### config.mk
export PLATFORM = ihp-sg13g2
export DESIGN_NAME = akumulator_bank
export DESIGN_NICKNAME = d
export VERILOG_FILES = /design/src/rtl/akumulator_bank.sv
export SDC_FILE = /design/constraint.sdc
export NUM_CORES = 1
export LEC_CHECK = 0
export BUFFER_PORTS_ARGS = -buffer_cell sg13g2_buf_2
export CORE_ASPECT_RATIO = 1.5
export CORE_MARGIN = 25
export CORE_UTILIZATION = 25
export CTS_CLUSTER_DIAMETER = 80
export DETAILED_ROUTE_END_ITERATION = 6
export GPL_TIMING_DRIVEN = 0
export SYNTH_ARGS = -nofsm -noshare
export SYNTH_HDL_FRONTEND = slang
export SYNTH_SLANG_ARGS = --single-unit
### constraint.sdc
create_clock -name clk -period 2.36 [get_ports clk]
set_clock_uncertainty 0.05 [all_clocks]
set_input_delay 0.236 -clock clk [delete_from_list [all_inputs] [get_ports clk]]
set_output_delay 0.236 -clock clk [all_outputs]
set_load 0.05 [all_outputs]
### src/rtl/akumulator_bank.sv
// akumulator_bank: a bank of N_ACC independent DATA_W-bit accumulators.
//
// LOAD / ADD / SUB / CLR and NOP complete in one cycle. SHL / SHR / SAR
// shift the target channel one bit per clock. op_ready is low while a
// shift is in progress, and done pulses for one cycle after the final
// write of every accepted op. Each channel keeps its own C/Z/N/V flags.
//
// Ports:
//   clk, rst      clock and synchronous active-high reset
//   a             operand
//   op            000 NOP, 001 LOAD, 010 ADD, 011 SUB, 100 CLR,
//                 101 SHL, 110 SHR, 111 SAR
//   sel           target channel of op
//   shamt         shift amount for the shift ops
//   op_valid      request; accepted when op_valid & op_ready at an edge
//   op_ready      high while idle
//   done          one-cycle completion pulse
//   rd_sel        read channel
//   out, flag_*   value and flags of channel rd_sel (combinational)
module akumulator_bank #(
    parameter int DATA_W  = 8,
    parameter int N_ACC   = 4,
    parameter int SAT     = 0,
    parameter int SEL_W   = (N_ACC > 1) ? $clog2(N_ACC) : 1,
    parameter int SHAMT_W = (DATA_W > 1) ? $clog2(DATA_W) : 1
) (
    input  logic               clk,
    input  logic               rst,
    input  logic [DATA_W-1:0]  a,
    input  logic [2:0]         op,
    input  logic [SEL_W-1:0]   sel,
    input  logic [SHAMT_W-1:0] shamt,
    input  logic               op_valid,
    output logic               op_ready,
    output logic               done,
    input  logic [SEL_W-1:0]   rd_sel,
    output logic [DATA_W-1:0]  out,
    output logic               flag_c,
    output logic               flag_z,
    output logic               flag_n,
    output logic               flag_v
);

    localparam logic [2:0] OP_LOAD = 3'b001;
    localparam logic [2:0] OP_ADD  = 3'b010;
    localparam logic [2:0] OP_SUB  = 3'b011;
    localparam logic [2:0] OP_CLR  = 3'b100;
    localparam logic [2:0] OP_SHL  = 3'b101;
    localparam logic [2:0] OP_SHR  = 3'b110;
    localparam logic [2:0] OP_SAR  = 3'b111;

    localparam logic [DATA_W-1:0] SMAX = {1'b0, {(DATA_W-1){1'b1}}};
    localparam logic [DATA_W-1:0] SMIN = {1'b1, {(DATA_W-1){1'b0}}};
    localparam logic [SEL_W:0]    N_ACC_L = (SEL_W+1)'(N_ACC);

    typedef enum logic {IDLE = 1'b0, SHIFT = 1'b1} state_t;

    state_t              state_q, state_d;
    logic [DATA_W-1:0]   acc_q [N_ACC];
    logic [DATA_W-1:0]   acc_d [N_ACC];
    logic [N_ACC-1:0]    c_q, c_d, z_q, z_d, n_q, n_d, v_q, v_d;
    logic [2:0]          op_q, op_d;
    logic [SEL_W-1:0]    sel_q, sel_d;
    logic [SHAMT_W-1:0]  cnt_q, cnt_d;
    logic                done_q, done_d;

    logic                sel_ok, rd_ok;
    logic [DATA_W-1:0]   cur;
    logic [DATA_W:0]     sum_ext, diff_ext;
    logic                add_v, sub_v;
    logic [DATA_W-1:0]   sh_src, sh_val;
    logic [2:0]          sh_op;
    logic                sh_bit;

    // Indices beyond N_ACC only exist when N_ACC is not a power of two.
    assign sel_ok = ({1'b0, sel}    < N_ACC_L);
    assign rd_ok  = ({1'b0, rd_sel} < N_ACC_L);
    assign cur    = sel_ok ? acc_q[sel] : '0;

    assign sum_ext  = {1'b0, cur} + {1'b0, a};
    assign diff_ext = {1'b0, cur} - {1'b0, a};   // MSB is the borrow (a > cur)
    assign add_v = (cur[DATA_W-1] == a[DATA_W-1]) && (sum_ext[DATA_W-1]  != cur[DATA_W-1]);
    assign sub_v = (cur[DATA_W-1] != a[DATA_W-1]) && (diff_ext[DATA_W-1] != cur[DATA_W-1]);

    // The first bit-shift happens at the accept edge on the live inputs;
    // later ones use the latched op and channel.
    assign sh_op  = (state_q == SHIFT) ? op_q : op;
    assign sh_src = (state_q == SHIFT) ? acc_q[sel_q] : cur;

    always_comb begin
        sh_val = sh_src;
        sh_bit = 1'b0;
        case (sh_op)
            OP_SHL: begin
                sh_val = {sh_src[DATA_W-2:0], 1'b0};
                sh_bit = sh_src[DATA_W-1];
            end
            OP_SHR: begin
                sh_val = {1'b0, sh_src[DATA_W-1:1]};
                sh_bit = sh_src[0];
            end
            default: begin
                sh_val = {sh_src[DATA_W-1], sh_src[DATA_W-1:1]};
                sh_bit = sh_src[0];
            end
        endcase
    end

    logic                wr_acc, wr_flg, fc, fv;
    logic [SEL_W-1:0]    wr_ch;
    logic [DATA_W-1:0]   res;

    always_comb begin
        state_d = state_q;
        op_d    = op_q;
        sel_d   = sel_q;
        cnt_d   = cnt_q;
        done_d  = 1'b0;
        acc_d   = acc_q;
        c_d     = c_q;
        z_d     = z_q;
        n_d     = n_q;
        v_d     = v_q;
        wr_acc  = 1'b0;
        wr_flg  = 1'b0;
        wr_ch   = sel;
        res     = cur;
        fc      = 1'b0;
        fv      = 1'b0;

        if (state_q == IDLE) begin
            if (op_valid) begin
                done_d = 1'b1;
                if (sel_ok) begin
                    case (op)
                        OP_LOAD: begin
                            res    = a;
                            wr_acc = 1'b1;
                            wr_flg = 1'b1;
                        end
                        OP_ADD: begin
                            res    = ((SAT != 0) && add_v) ? (cur[DATA_W-1] ? SMIN : SMAX)
                                                           : sum_ext[DATA_W-1:0];
                            fc     = sum_ext[DATA_W];
                            fv     = add_v;
                            wr_acc = 1'b1;
                            wr_flg = 1'b1;
                        end
                        OP_SUB: begin
                            res    = ((SAT != 0) && sub_v) ? (cur[DATA_W-1] ? SMIN : SMAX)
                                                           : diff_ext[DATA_W-1:0];
                            fc     = diff_ext[DATA_W];
                            fv     = sub_v;
                            wr_acc = 1'b1;
                            wr_flg = 1'b1;
                        end
                        OP_CLR: begin
                            res    = '0;
                            wr_acc = 1'b1;
                            wr_flg = 1'b1;
                        end
                        OP_SHL, OP_SHR, OP_SAR: begin
                            if (shamt == '0) begin
                                // Value kept, flags refreshed with C = 0.
                                wr_flg = 1'b1;
                            end else begin
                                res    = sh_val;
                                wr_acc = 1'b1;
                                if (shamt == SHAMT_W'(1)) begin
                                    fc     = sh_bit;
                                    wr_flg = 1'b1;
                                end else begin
                                    state_d = SHIFT;
                                    op_d    = op;
                                    sel_d   = sel;
                                    cnt_d   = shamt - SHAMT_W'(1);
                                    done_d  = 1'b0;
                                end
                            end
                        end
                        default: ;
                    endcase
                end
            end
        end else begin
            // cnt_q holds the number of bit-shifts still to do.
            wr_ch  = sel_q;
            res    = sh_val;
            wr_acc = 1'b1;
            cnt_d  = cnt_q - SHAMT_W'(1);
            if (cnt_q == SHAMT_W'(1)) begin
                fc      = sh_bit;
                wr_flg  = 1'b1;
                state_d = IDLE;
                done_d  = 1'b1;
            end
        end

        if (wr_acc) begin
            acc_d[wr_ch] = res;
        end
        if (wr_flg) begin
            c_d[wr_ch] = fc;
            v_d[wr_ch] = fv;
            z_d[wr_ch] = (res == '0);
            n_d[wr_ch] = res[DATA_W-1];
        end
    end

    always_ff @(posedge clk) begin
        if (rst) begin
            state_q <= IDLE;
            for (int i = 0; i < N_ACC; i++) begin
                acc_q[i] <= '0;
            end
            c_q    <= '0;
            z_q    <= '0;
            n_q    <= '0;
            v_q    <= '0;
            op_q   <= '0;
            sel_q  <= '0;
            cnt_q  <= '0;
            done_q <= 1'b0;
        end else begin
            state_q <= state_d;
            acc_q   <= acc_d;
            c_q     <= c_d;
            z_q     <= z_d;
            n_q     <= n_d;
            v_q     <= v_d;
            op_q    <= op_d;
            sel_q   <= sel_d;
            cnt_q   <= cnt_d;
            done_q  <= done_d;
        end
    end

    assign op_ready = (state_q == IDLE);
    assign done     = done_q;
    assign out      = rd_ok ? acc_q[rd_sel] : '0;
    assign flag_c   = rd_ok & c_q[rd_sel];
    assign flag_z   = rd_ok & z_q[rd_sel];
    assign flag_n   = rd_ok & n_q[rd_sel];
    assign flag_v   = rd_ok & v_q[rd_sel];

endmodule
==> out/results.md, run 1 <==
• **hold depth** 3
• **pins over their fanout limit** 1
• **Final Max Slew Viols** 0
• **Net Sw Power** 697.0 µW
• **post-detailed-placement half-perimeter wirelength** 20,270 µm
• **DRC Markers** 0
• **Num Clock Sinks** 58
• **VDD IR-drop max** 7.810 mV
• **via count normalized by instance count** 6.795
• **busiest layer in global routing** Metal2
• **min Tclk post-route** 2.263 ns
• **worst hold path type** in2reg
• **post-synthesis instance total** 628
• **cell area after placement** 10,130 µm²
• **TritonCTS clock tree** done
• **power share of the combinational group** 15.2%
• **cell internal power dissipation** 2617 µW
• **worst-case clock buffer depth** 2
• **crit-path max FO** 8
• **slew at the pin with the worst max-slew slack** 0.4619 ns
• **required time worst endpoint** 2.49 ns
• **number of maximum-capacitance constraint violations** 0
• **element type at the critical path end** flip-flop
• **register bit count reported by yosys** 58
• **clock buffer count from CTS** 17
• **worst skew pair latency** 0.30 ns
• **final weighted congestion in routability-driven placement** 0.4841
• **GR Util Metal2** 15.33%
• **commonest cells in the netlist** sg13g2_dfrbpq_1, sg13g2_nand2_1, sg13g2_o21ai_1, sg13g2_nor2_1, sg13g2_a21oi_1
• **Static Leakage** 1.641 µW
• **vias** 5,368
• **sw frac** 21.02%
• **Pwr Density** 294.0 nW/µm²
• **post-route setup TNS** 0 ns
• **cell taking the most area after synthesis** sg13g2_dfrbpq_1
• **vias in the first global route** 5,087
• **CTS H-tree lvls** 4
• **total number of tap cells** 0
• **ys flop type** sg13g2_dfrbpq_1
• **chip width** 207.4 µm
• **fin worst setup slack** 0.09679 ns
• **Setup Viol. Count Final** 0
• **timing-limited maximum frequency** 0.4418 GHz
• **antenna cell count** 0
• **count of nets after finishing** 807
• **utilization after layout** 30.76%
• **result of the run** complete, but fails checks
• **worst setup path category** in2reg
• **Post-Synthesis Mean Instance Area** 14.79 µm²
• **post-route standard cell area excluding fillers** 11,280 µm²
• **Post-Syn Area** 9286 µm²
• **Yosys warning count** 1
• **final worst-path cycle share** 95.90%
• **clock tree root buffer cell** sg13g2_buf_8
• **floorplan die area** 59,310 µm²
• **share of Yosys cell area claimed by the top area cell type** 30.60%
• **initial core utilization** 25.32%
• **Worst-path clk slew** 0.03 ns
• **number of antenna violations at the first check in global routing** 0
• **pin count of the biggest net entering global routing** 17
• **Global Route Metal4 Usage** 0.4090%
• **total power** 3316 µW
• **Critical Path Source Type** primary input
• **most numerous cell in the Yosys netlist** sg13g2_dfrbpq_1
• **Metal3 Resource Use GR** 7.630%
• **number of DRC markers after the initial detailed-route iteration** 410
• **Distinct cells, synth** 37
• **wire length per cell after detailed routing** 31.33 µm
• **register share of total power** 42.3%
• **data arrival time of the critical path** 2.39 ns
• **final number of hold-violating endpoints** 0
• **Floorplan Core Area** 36,670 µm²
• **number of detailed-routing iterations run before antenna repair** 4
• **ratio of cells with drive above 1 in the final layout** 12.78%
• **Die H** 286.0 µm
• **Clk network pwr share** 42.5%
• **relative slew slack** 81.58%
• **Area growth syn-to-layout** 21.47%
• **global-route wire length before repair** 36,930 µm
• **depth of the worst register-to-register path** 12
• **ports placed on the boundary** 35
• **GRT Residual Overflow** 0
• **worst slack at placement** -0.5741 ns
• **routed wire length** 24,750 µm
• **I/O Buffers** 22
• **leading cell types by total area after synthesis** sg13g2_dfrbpq_1, sg13g2_mux4_1, sg13g2_mux2_1
• **failing checks** fanout limit
• **post-route antenna net violation count** 0
• **Total GRT Usage** 5.627%
• **std cell rows** 62
• **proportion of synthesized chip area in sequential cells** 30.60%
-- metrics by stage --
step / hold slack, ns / instances
after global placement: 0.2415 / 707
after detailed placement: 0.2554 / 739
after global routing: 0.1650 / 790
after floorplan: 0.2291 / 685
final: 0.1678 / 790
after CTS: 0.1497 / 771
-- worst paths after layout --
| path | end | startpoint | slack, ns |
|---|---|---|---|
| min reg2reg | op_q[0] | op_q[0] | 0.26 |
| min | op_q[1] | op[1] | 0.17 |
| max reg2reg | z_q[1] | sel_q[0] | 0.11 |
| max | z_q[1] | sel[1] | 0.1 |
-- final cells by class --
class | instances | area (µm²)
fillers | 2460 | 25390
clock inverters | 6 | 32.66
multi-input cells | 486 | 5839
clock buffers | 17 | 749.3
tie cells | 58 | 420.9
flip-flops and latches | 58 | 2847
inverters | 30 | 170.6
plain buffers | 52 | 482.6
repair buffers | 83 | 738.5
-- per-layer routing --
layer	wire, µm	share of wire (%)	up-vias
Metal3	9440	38	242
Metal4	1822	7.4	2
Metal2	13480	54	2537
Metal5	6	0.024	-
Metal1	-	-	2587
-- power by group through the flow --
stage	clock [µW]	sequential, µW	combinational, µW
6_report	1410	1400	504
5_1_grt	1460	1410	543
4_1_cts	1420	1400	480
3_5_place_dp	0	1410	468
3_3_place_gp	0	1410	450
2_1_floorplan	0	1410	340
-- critical path, stage by stage --
cell             delay [ns]
sg13g2_buf_2           0.11
sg13g2_buf_4           0.13
sg13g2_buf_2           0.15
sg13g2_mux4_1          0.20
sg13g2_buf_2           0.12
sg13g2_buf_1           0.18
sg13g2_and2_1          0.16
sg13g2_nor4_1          0.05
sg13g2_a21o_1          0.12
sg13g2_a221oi_1        0.17
sg13g2_and4_1          0.19
sg13g2_a21o_2          0.16
sg13g2_nand4_1         0.15
sg13g2_a21oi_2         0.15
sg13g2_a21o_1          0.14
-- sequential cells by signal, indices dropped and copies added (netlist names) --
name / count
cnt_q: 3
op_q: 3
z_q: 4
sel_q: 2
state_q: 1
c_q: 4
acc_q: 32
n_q: 4
v_q: 4
done: 1
-- cells by family after synthesis --
group,synth area share (%)
XOR/XNOR,2.188
multiplexers,18.33
buffers and inverters,6.995
AO/OA/AOI/OAI,16.66
flip-flops,30.60
other,0.07816
AND/OR/NAND/NOR,25.15
-- cells in the final DEF, fill, tap and decap left out, types with 5 or more instances in the layout --
master	Yosys	layout
sg13g2_buf_1	36	75
sg13g2_tiehi	1	58
sg13g2_dfrbpq_1	58	55
sg13g2_o21ai_1	50	50
sg13g2_nand2_1	51	49
sg13g2_nor2_1	47	46
sg13g2_buf_2	11	43
sg13g2_a21oi_1	42	38
sg13g2_inv_1	28	34
sg13g2_mux2_1	35	34
sg13g2_nor2b_1	34	33
sg13g2_mux4_1	28	28
sg13g2_and2_1	27	27
sg13g2_nor3_1	24	23
sg13g2_a221oi_1	22	22
sg13g2_nand2b_1	19	19
sg13g2_nand3_1	18	18
sg13g2_buf_16	1	17
sg13g2_a21o_1	19	17
sg13g2_buf_4	5	15
sg13g2_a22oi_1	10	10
sg13g2_xnor2_1	10	10
sg13g2_nand4_1	10	10
sg13g2_or2_1	7	7
sg13g2_a21oi_2	2	6
sg13g2_or4_1	5	5
sg13g2_nor4_1	5	5
-- repair_timing --
item | 4_1_cts | 5_1_grt
resized for setup | 16 | 23
hold buffers | 0 | 0
setup buffers | 9 | 20
setup endpoints to repair | 32 | 32
pin swaps | 8 | 17
(Power assumes the default switching activity.)
==> run 2: changes to the inputs <==
--- a/config.mk
+++ b/config.mk
@@ -5,6 +5,7 @@
 export SDC_FILE = /design/constraint.sdc
 export NUM_CORES = 1
 export LEC_CHECK = 0
+export ABC_AREA = 1
 export BUFFER_PORTS_ARGS = -buffer_cell sg13g2_buf_2
 export CORE_ASPECT_RATIO = 1.5
 export CORE_MARGIN = 25
==> out/results.md, run 2 <==
• **result of the run** complete, but fails checks
• **failing checks** fanout limit
• **Register-to-Register Setup Slack** 0.14 ns, +0.03 ns
• **number of detailed-routing iterations run before antenna repair** 5, +1
• **cell internal power dissipation** 2618 µW, about the same
• **Floorplan Core Area** 32,310 µm², -12%
• **I/O Buffers** 32, +45%
• **CTS Hold Bufs** 0, unchanged
• **Setup Viol. Count Final** 0, unchanged
• **pins over their fanout limit** 1, unchanged
• **chip width** 198.1 µm, -4.5%
• **final number of hold-violating endpoints** 0, unchanged
• **worst-case clock buffer depth** 2, unchanged
• **routed wire length** 21,360 µm, -14%
• **commonest cells after routing, fill and taps aside** sg13g2_a21oi_1, sg13g2_o21ai_1, sg13g2_nand2_1, sg13g2_inv_1
• **final weighted congestion in routability-driven placement** 0.4754, -1.8%
• **post-route standard cell area excluding fillers** 10,150 µm², -10%
• **antenna cell count** 0, unchanged
• **Final Max Slew Viols** 0, unchanged
• **final worst-path cycle share** 94.00%, -1.9 points
• **unrepaired setup endpoints after global routing** true
• **Die H** 272.1 µm, -4.9%
• **TritonCTS clock tree** done
• **clock buffer count from CTS** 17, unchanged
• **post-route antenna net violation count** 0, unchanged
• **share of Yosys cell area claimed by the top area cell type** 34.56%, +4.0 points
• **post-detailed-placement half-perimeter wirelength** 17,820 µm, -12%
• **via count normalized by instance count** 6.211, -8.6%
• **pin count of the biggest net entering global routing** 17, unchanged
• **Distinct cells, synth** 31, -16%
• **post-synthesis instance total** 668, +6.4%
• **register bit count reported by yosys** 58, unchanged
• **total number of tap cells** 0, unchanged
• **Num Clock Sinks** 58, unchanged
• **Net Sw Power** 780.2 µW, +12%
• **Worst-path clk slew** 0.03 ns, about the same
• **Area growth syn-to-layout** 23.48%
• **power share of the combinational group** 16.2%, +1.0 points
• **CTS H-tree lvls** 4, unchanged
• **cell taking the most area after synthesis** sg13g2_dfrbpq_1
• **initial core utilization** 25.45%, +0.13 points
• **Static Leakage** 1.427 µW, -13%
• **sw frac** 22.95%, +1.9 points
• **leading cell types by total area after synthesis** sg13g2_dfrbpq_1, sg13g2_a21oi_1, sg13g2_o21ai_1
• **vias** 5,112, -4.8%
• **vias in the first global route** 4,669, -8.2%
• **Post-Syn Area** 8223 µm², -11%
• **required time worst endpoint** 2.48 ns, about the same
• **std cell rows** 58, -6.5%
• **GRT Residual Overflow** 0, unchanged
• **VDD IR-drop max** 15.03 mV, +92%
• **slew at the pin with the worst max-slew slack** 0.3742 ns, -0.08762 ns
• **number of maximum-capacitance constraint violations** 0, unchanged
• **floorplan die area** 53,900 µm², -9.1%
• **worst path cell trace** buf_2 > inv_2 > buf_1 > a21oi_1 > o21ai_1 > nand3_1 > o21ai_1 > nand2_1 > o21ai_1 > nor2_1 > a21oi_1 > nand4_1 > nand2_1 > nand2_1 > nand2_2 > nand3_1 > nor3_2 > nand2_2 > nor2_2 > nand2_2 > a21oi_2
• **cell area after placement** 9166 µm², -9.5%
• **Most flops, register** acc_q
• **filler-free cell count of the finished design** 823, +4.2%
• **total power** 3400 µW, +2.5%
• **worst skew pair latency** 0.29 ns, about the same
• **number of flip-flops under the largest register name** 32, unchanged
• **wire length per cell after detailed routing** 25.95 µm, -17%
• **post-route setup TNS** 0 ns, unchanged
• **element type at the critical path end** flip-flop
• **timing-limited maximum frequency** 0.4508 GHz, +2.0%
• **worst hold path type** in2reg
• **instance count after placement with tap cells included** 790, +6.9%
• **cell with the largest stage delay on the worst path** sg13g2_buf_1
• **Yosys warning count** 1, unchanged
• **data arrival time of the critical path** 2.34 ns, -0.05 ns
• **Pwr Density** 334.9 nW/µm², +14%
• **most common cell after layout, fill and taps aside** sg13g2_a21oi_1
• **ports placed on the boundary** 35, unchanged
• **register share of total power** 42.6%, +0.3 points
• **Critical Path Source Type** flip-flop
• **global-route wire length before repair** 31,810 µm, -14%
• **Total GRT Usage** 5.327%, -0.30 points
• **ys flop type** sg13g2_dfrbpq_1
• **most numerous cell in the Yosys netlist** sg13g2_a21oi_1
• **proportion of synthesized chip area in sequential cells** 34.56%, +4.0 points
• **worst setup path category** reg2reg
• **Post-Synthesis Mean Instance Area** 12.31 µm², -17%
• **ratio of cells with drive above 1 in the final layout** 17.62%, +4.8 points
• **crit-path max FO** 8, unchanged
• **Clk network pwr share** 41.2%, -1.3 points
• **DRC Markers** 0, unchanged
• **relative slew slack** 85.07%, +3.5 points
• **clock tree root buffer cell** sg13g2_buf_8
• **number of DRC markers after the initial detailed-route iteration** 345, -16%
• **number of antenna violations at the first check in global routing** 0, unchanged
• **min Tclk post-route** 2.218 ns, -0.04487 ns
• **maximum cell stage delay along the critical path** 0.17 ns, -0.03 ns
• **count of nets after finishing** 840, +4.1%
• **commonest cells in the netlist** sg13g2_a21oi_1, sg13g2_o21ai_1, sg13g2_nand2_1, sg13g2_inv_1, sg13g2_dfrbpq_1
run 2: kinds of logic (layout without fill, tap and decap cells):
| family | after synthesis | in the layout | share of synthesized area (%) |
|---|---|---|---|
| compound gates | 269 | 269 | 31.19 |
| simple gates | 222 | 222 | 22.62 |
| buf+inv | 111 | 209 | 10.26 |
| flops | 58 | 58 | 34.56 |
| xor+xnor | 6 | 6 | 1.059 |
| other cells | 1 | 58 | 0.08827 |
| mux | 1 | 1 | 0.2207 |
run 2: layout make-up:
cell class,count,area [µm²]
flip-flops and latches,58,2841
plain buffers,36,422.8
tie cells,58,420.9
clock buffers,17,749.3
inverters,75,426.4
fillers,2226,22150
multi-input cells,498,4589
clock inverters,6,32.66
repair buffers,75,671.3
run 2: through the flow:
stage,hold WS (ns),utilization (%),worst slack [ns]
after floorplan,0.2160,-,0.5075
after global placement,0.2277,27.63,-0.08176
after detailed placement,0.2307,28.37,-0.6079
after CTS,0.1054,31.06,0.007730
after global routing,0.1024,31.43,-0.03875
final,0.1309,31.43,0.1417
run 2: path summary, 6_finish.rpt:
path,from,endpoint,depth (start not counted)
min,rst,cnt_q[0],2
min reg2reg,op_q[0],op_q[0],2
max,sel_q[0],z_q[3],21
max reg2reg,sel_q[0],z_q[3],21
run 2: critical path, delay by kind of cell, from the launching register on:
family	cells	cell delay, ns
compound gates	6	0.45
simple gates	12	1.08
buf+inv	3	0.34
flops	1	0.16
run 2: what timing repair did:
item,4_1_cts,5_1_grt
resized for setup,17,21
pin swaps,3,7
setup buffers,6,4
setup endpoints to repair,44,35
run 2: power groups by stage:
stage | clock [µW] | combinational (µW) | sequential (µW)
finish | 1400 | 551 | 1450
global route | 1460 | 612 | 1450
CTS | 1420 | 531 | 1450
detailed placement | 0 | 518 | 1460
global placement | 0 | 495 | 1460
floorplan | 0 | 363 | 1450
run 2: routing by layer:
metal / track usage (%) / part of all wire [%] / routed length [µm]
Metal3: 6.092 / 33 / 7069
Metal5: 0 / 0 / 0
Metal4: 0.8999 / 11 / 2249
Metal2: 15.52 / 56 / 12040
==> run 3: changes to the inputs <==
--- a/config.mk
+++ b/config.mk
@@ -8,11 +8,12 @@
 export ABC_AREA = 1
 export BUFFER_PORTS_ARGS = -buffer_cell sg13g2_buf_2
 export CORE_ASPECT_RATIO = 1.5
-export CORE_MARGIN = 25
-export CORE_UTILIZATION = 25
+export CORE_MARGIN = 24
+export CORE_UTILIZATION = 56
 export CTS_CLUSTER_DIAMETER = 80
 export DETAILED_ROUTE_END_ITERATION = 6
 export GPL_TIMING_DRIVEN = 0
+export PLACE_DENSITY = 0.76
 export SYNTH_ARGS = -nofsm -noshare
 export SYNTH_HDL_FRONTEND = slang
 export SYNTH_SLANG_ARGS = --single-unit
==> out/results.md, run 3 (synthesized netlist as in run 2, its figures left out) <==
• **cell area after placement** 9166 µm², unchanged
• **timing-limited maximum frequency** 0.4505 GHz, about the same
• **filler-free cell count of the finished design** 822, -0.12%
• **number of maximum-capacitance constraint violations** 0, unchanged
• **instance count after placement with tap cells included** 790, unchanged
• **cell with the largest stage delay on the worst path** sg13g2_xnor2_1
• **Critical Path Source Type** primary input
• **final weighted congestion in routability-driven placement** 0.4811, +1.2%
• **ports placed on the boundary** 35, unchanged
• **pins over their fanout limit** 1, unchanged
• **Floorplan Core Area** 14,200 µm², -56%
• **worst skew pair latency** 0.30 ns, about the same
• **ratio of cells with drive above 1 in the final layout** 17.40%, -0.22 points
• **vias in the first global route** 4,883, +4.6%
• **TritonCTS clock tree** done
• **Critical path origin** sel[0]
• **GRT Residual Overflow** 0, unchanged
• **Worst-path clk slew** 0.03 ns, about the same
• **Pwr Density** 334.5 nW/µm², -0.12%
• **number of flip-flops under the largest register name** 32, unchanged
• **clock tree root buffer cell** sg13g2_buf_8
• **Final Max Slew Viols** 0, unchanged
• **CTS H-tree lvls** 4, unchanged
• **total number of tap cells** 0, unchanged
• **post-detailed-placement half-perimeter wirelength** 15,960 µm, -10%
• **count of fill cells added during filler insertion** 702, -68%
• **worst hold path type** in2reg
• **required time worst endpoint** 2.48 ns, about the same
• **number of DRC markers after the initial detailed-route iteration** 520, +51%
• **crit-path max FO** 8, unchanged
• **Net Sw Power** 775.4 µW, -0.62%
• **chip width** 146.9 µm, -26%
• **I/O Buffers** 32, unchanged
• **failing checks** fanout limit
• **Clk network pwr share** 41.1%, about the same
• **data arrival time of the critical path** 2.34 ns, about the same
• **wire length per cell after detailed routing** 24.14 µm, -7.0%
• **element type at the critical path end** flip-flop
• **number of antenna violations at the first check in global routing** 0, unchanged
• **cell internal power dissipation** 2616 µW, about the same
• **Die H** 196.4 µm, -28%
• **via count normalized by instance count** 6.422, +3.4%
• **Total GRT Usage** 9.496%, +4.2 points
• **Min-Delay Startpoint** rst
• **post-route standard cell area excluding fillers** 10,140 µm², -0.13%
• **Buffers & Inverters on Critical Path** 7, +4
• **clock buffer count from CTS** 17, unchanged
• **pin count of the biggest net entering global routing** 17, unchanged
• **worst-case clock buffer depth** 2, unchanged
• **relative slew slack** 84.89%, -0.19 points
• **sw frac** 22.86%, -0.085 points
• **register share of total power** 42.7%, about the same
• **most common cell after layout, fill and taps aside** sg13g2_a21oi_1
• **initial core utilization** 57.89%, +32 points
• **maximum cell stage delay along the critical path** 0.12 ns, -0.05 ns
• **Most flops, register** acc_q
• **result of the run** complete, but fails checks
• **launch instance of the worst register-to-register path** state_q
• **Setup Viol. Count Final** 0, unchanged
• **worst setup path category** in2reg
• **floorplan die area** 28,860 µm², -46%
• **final number of hold-violating endpoints** 0, unchanged
• **register cell area after layout** 2841 µm², unchanged
• **power share of the combinational group** 16.1%, about the same
• **number of detailed-routing iterations run before antenna repair** 5, unchanged
• **DRC Markers** 0, unchanged
• **antenna cell count** 0, unchanged
• **Worst path top cell family by delay** simple AND/OR/NAND/NOR gates
• **count of nets after finishing** 839, -0.12%
• **Static Leakage** 0.3155 µW, -78%
• **commonest cells after routing, fill and taps aside** sg13g2_a21oi_1, sg13g2_o21ai_1, sg13g2_nand2_1, sg13g2_inv_1
• **slew at the pin with the worst max-slew slack** 0.3789 ns, +0.004648 ns
• **Num Clock Sinks** 58, unchanged
• **utilization after layout** 71.40%, +40 points
• **routed wire length** 19,850 µm, -7.1%
• **std cell rows** 38, -34%
• **post-route antenna net violation count** 0, unchanged
• **min Tclk post-route** 2.220 ns, +0.001517 ns
• **VDD IR-drop max** 3.374 mV, -78%
• **cell occurring most often along the worst timing path** sg13g2_nand2_2
• **final worst-path cycle share** 94.06%, about the same
• **unrepaired setup endpoints after global routing** false
• **multi-input gate area in the final layout** 4592 µm², about the same
• **global-route wire length before repair** 31,180 µm, -2.0%
• **vias** 5,279, +3.3%
• **Area growth syn-to-layout** 23.32%
==> run 3: cell count changes in the layout (fill, tap and decap cells not counted) <==
cell            before  now
sg13g2_buf_4         9   11
sg13g2_nand2_2      32   33
sg13g2_buf_8         7    6
sg13g2_nand2_1      85   84
sg13g2_buf_2        48   44
sg13g2_buf_1        47   49
==> run 3: power by group through the flow <==
stage	Combinational [µW]	Clock, µW	Sequential (µW)
global placement	475	0	1460
detailed placement	506	0	1460
floorplan	363	0	1450
finish	547	1400	1450
global route	601	1450	1450
CTS	520	1410	1450
==> run 3: stage by stage <==
stage	setup TNS, ns	hold WS, ns	total power, µW	setup slack [ns]
after global routing	0	0.08885	3505	0.0008111
after global placement	0	0.2298	1932	0.01391
after CTS	0	0.08535	3375	0.0004101
after detailed placement	-9.663	0.2313	1965	-0.5470
final	0	0.1049	3392	0.1401
after floorplan	0	0.2160	1810	0.5075
==> run 3: layer usage <==
layer | part of all wire [%] | global-route usage, % | up-vias | wire (µm)
Metal1 | - | - | 2569 | -
Metal5 | 0 | 0 | - | 0
Metal4 | 10 | 0.9767 | 0 | 2035
Metal3 | 38 | 12.80 | 302 | 7564
Metal2 | 52 | 25.80 | 2408 | 10250
==> run 3: cell type report <==
| type | count | area share [%] |
|---|---|---|
| plain buffers | 36 | 4.169 |
| clock buffers | 17 | 7.389 |
| clock inverters | 6 | 0.3221 |
| inverters | 75 | 4.205 |
| multi-input cells | 498 | 45.29 |
| flip-flops and latches | 58 | 28.02 |
| tie cells | 58 | 4.151 |
| repair buffers | 74 | 6.459 |
==> run 3: path summary, 6_finish.rpt <==
kind | to | slack [ns] | depth (start not counted)
setup / recovery | z_q[0] | 0.14 | 27
hold / removal | cnt_q[1] | 0.10 | 2
setup reg to reg | acc_q[14] | 0.17 | 13
hold reg to reg | op_q[0] | 0.24 | 2
==> run 3: worst register-to-register path, stage by stage (launching register included) <==
cell             delay [ns]
sg13g2_dfrbpq_1        0.19
sg13g2_buf_4           0.10
sg13g2_buf_4           0.11
sg13g2_buf_1           0.10
sg13g2_buf_2           0.14
sg13g2_buf_2           0.13
sg13g2_buf_8           0.09
sg13g2_buf_1           0.18
sg13g2_a21oi_1         0.19
sg13g2_nor2_2          0.24
sg13g2_buf_1           0.16
sg13g2_buf_1           0.20
sg13g2_o21ai_1         0.10
sg13g2_a21oi_1         0.07
==> run 3: timing repair <==
action,4_1_cts,5_1_grt
pin swaps,3,5
gates resized for setup,13,24
setup buffers,6,3
cloned,0,0
hold buffers,0,0
endpoints found under the setup margin,44,40
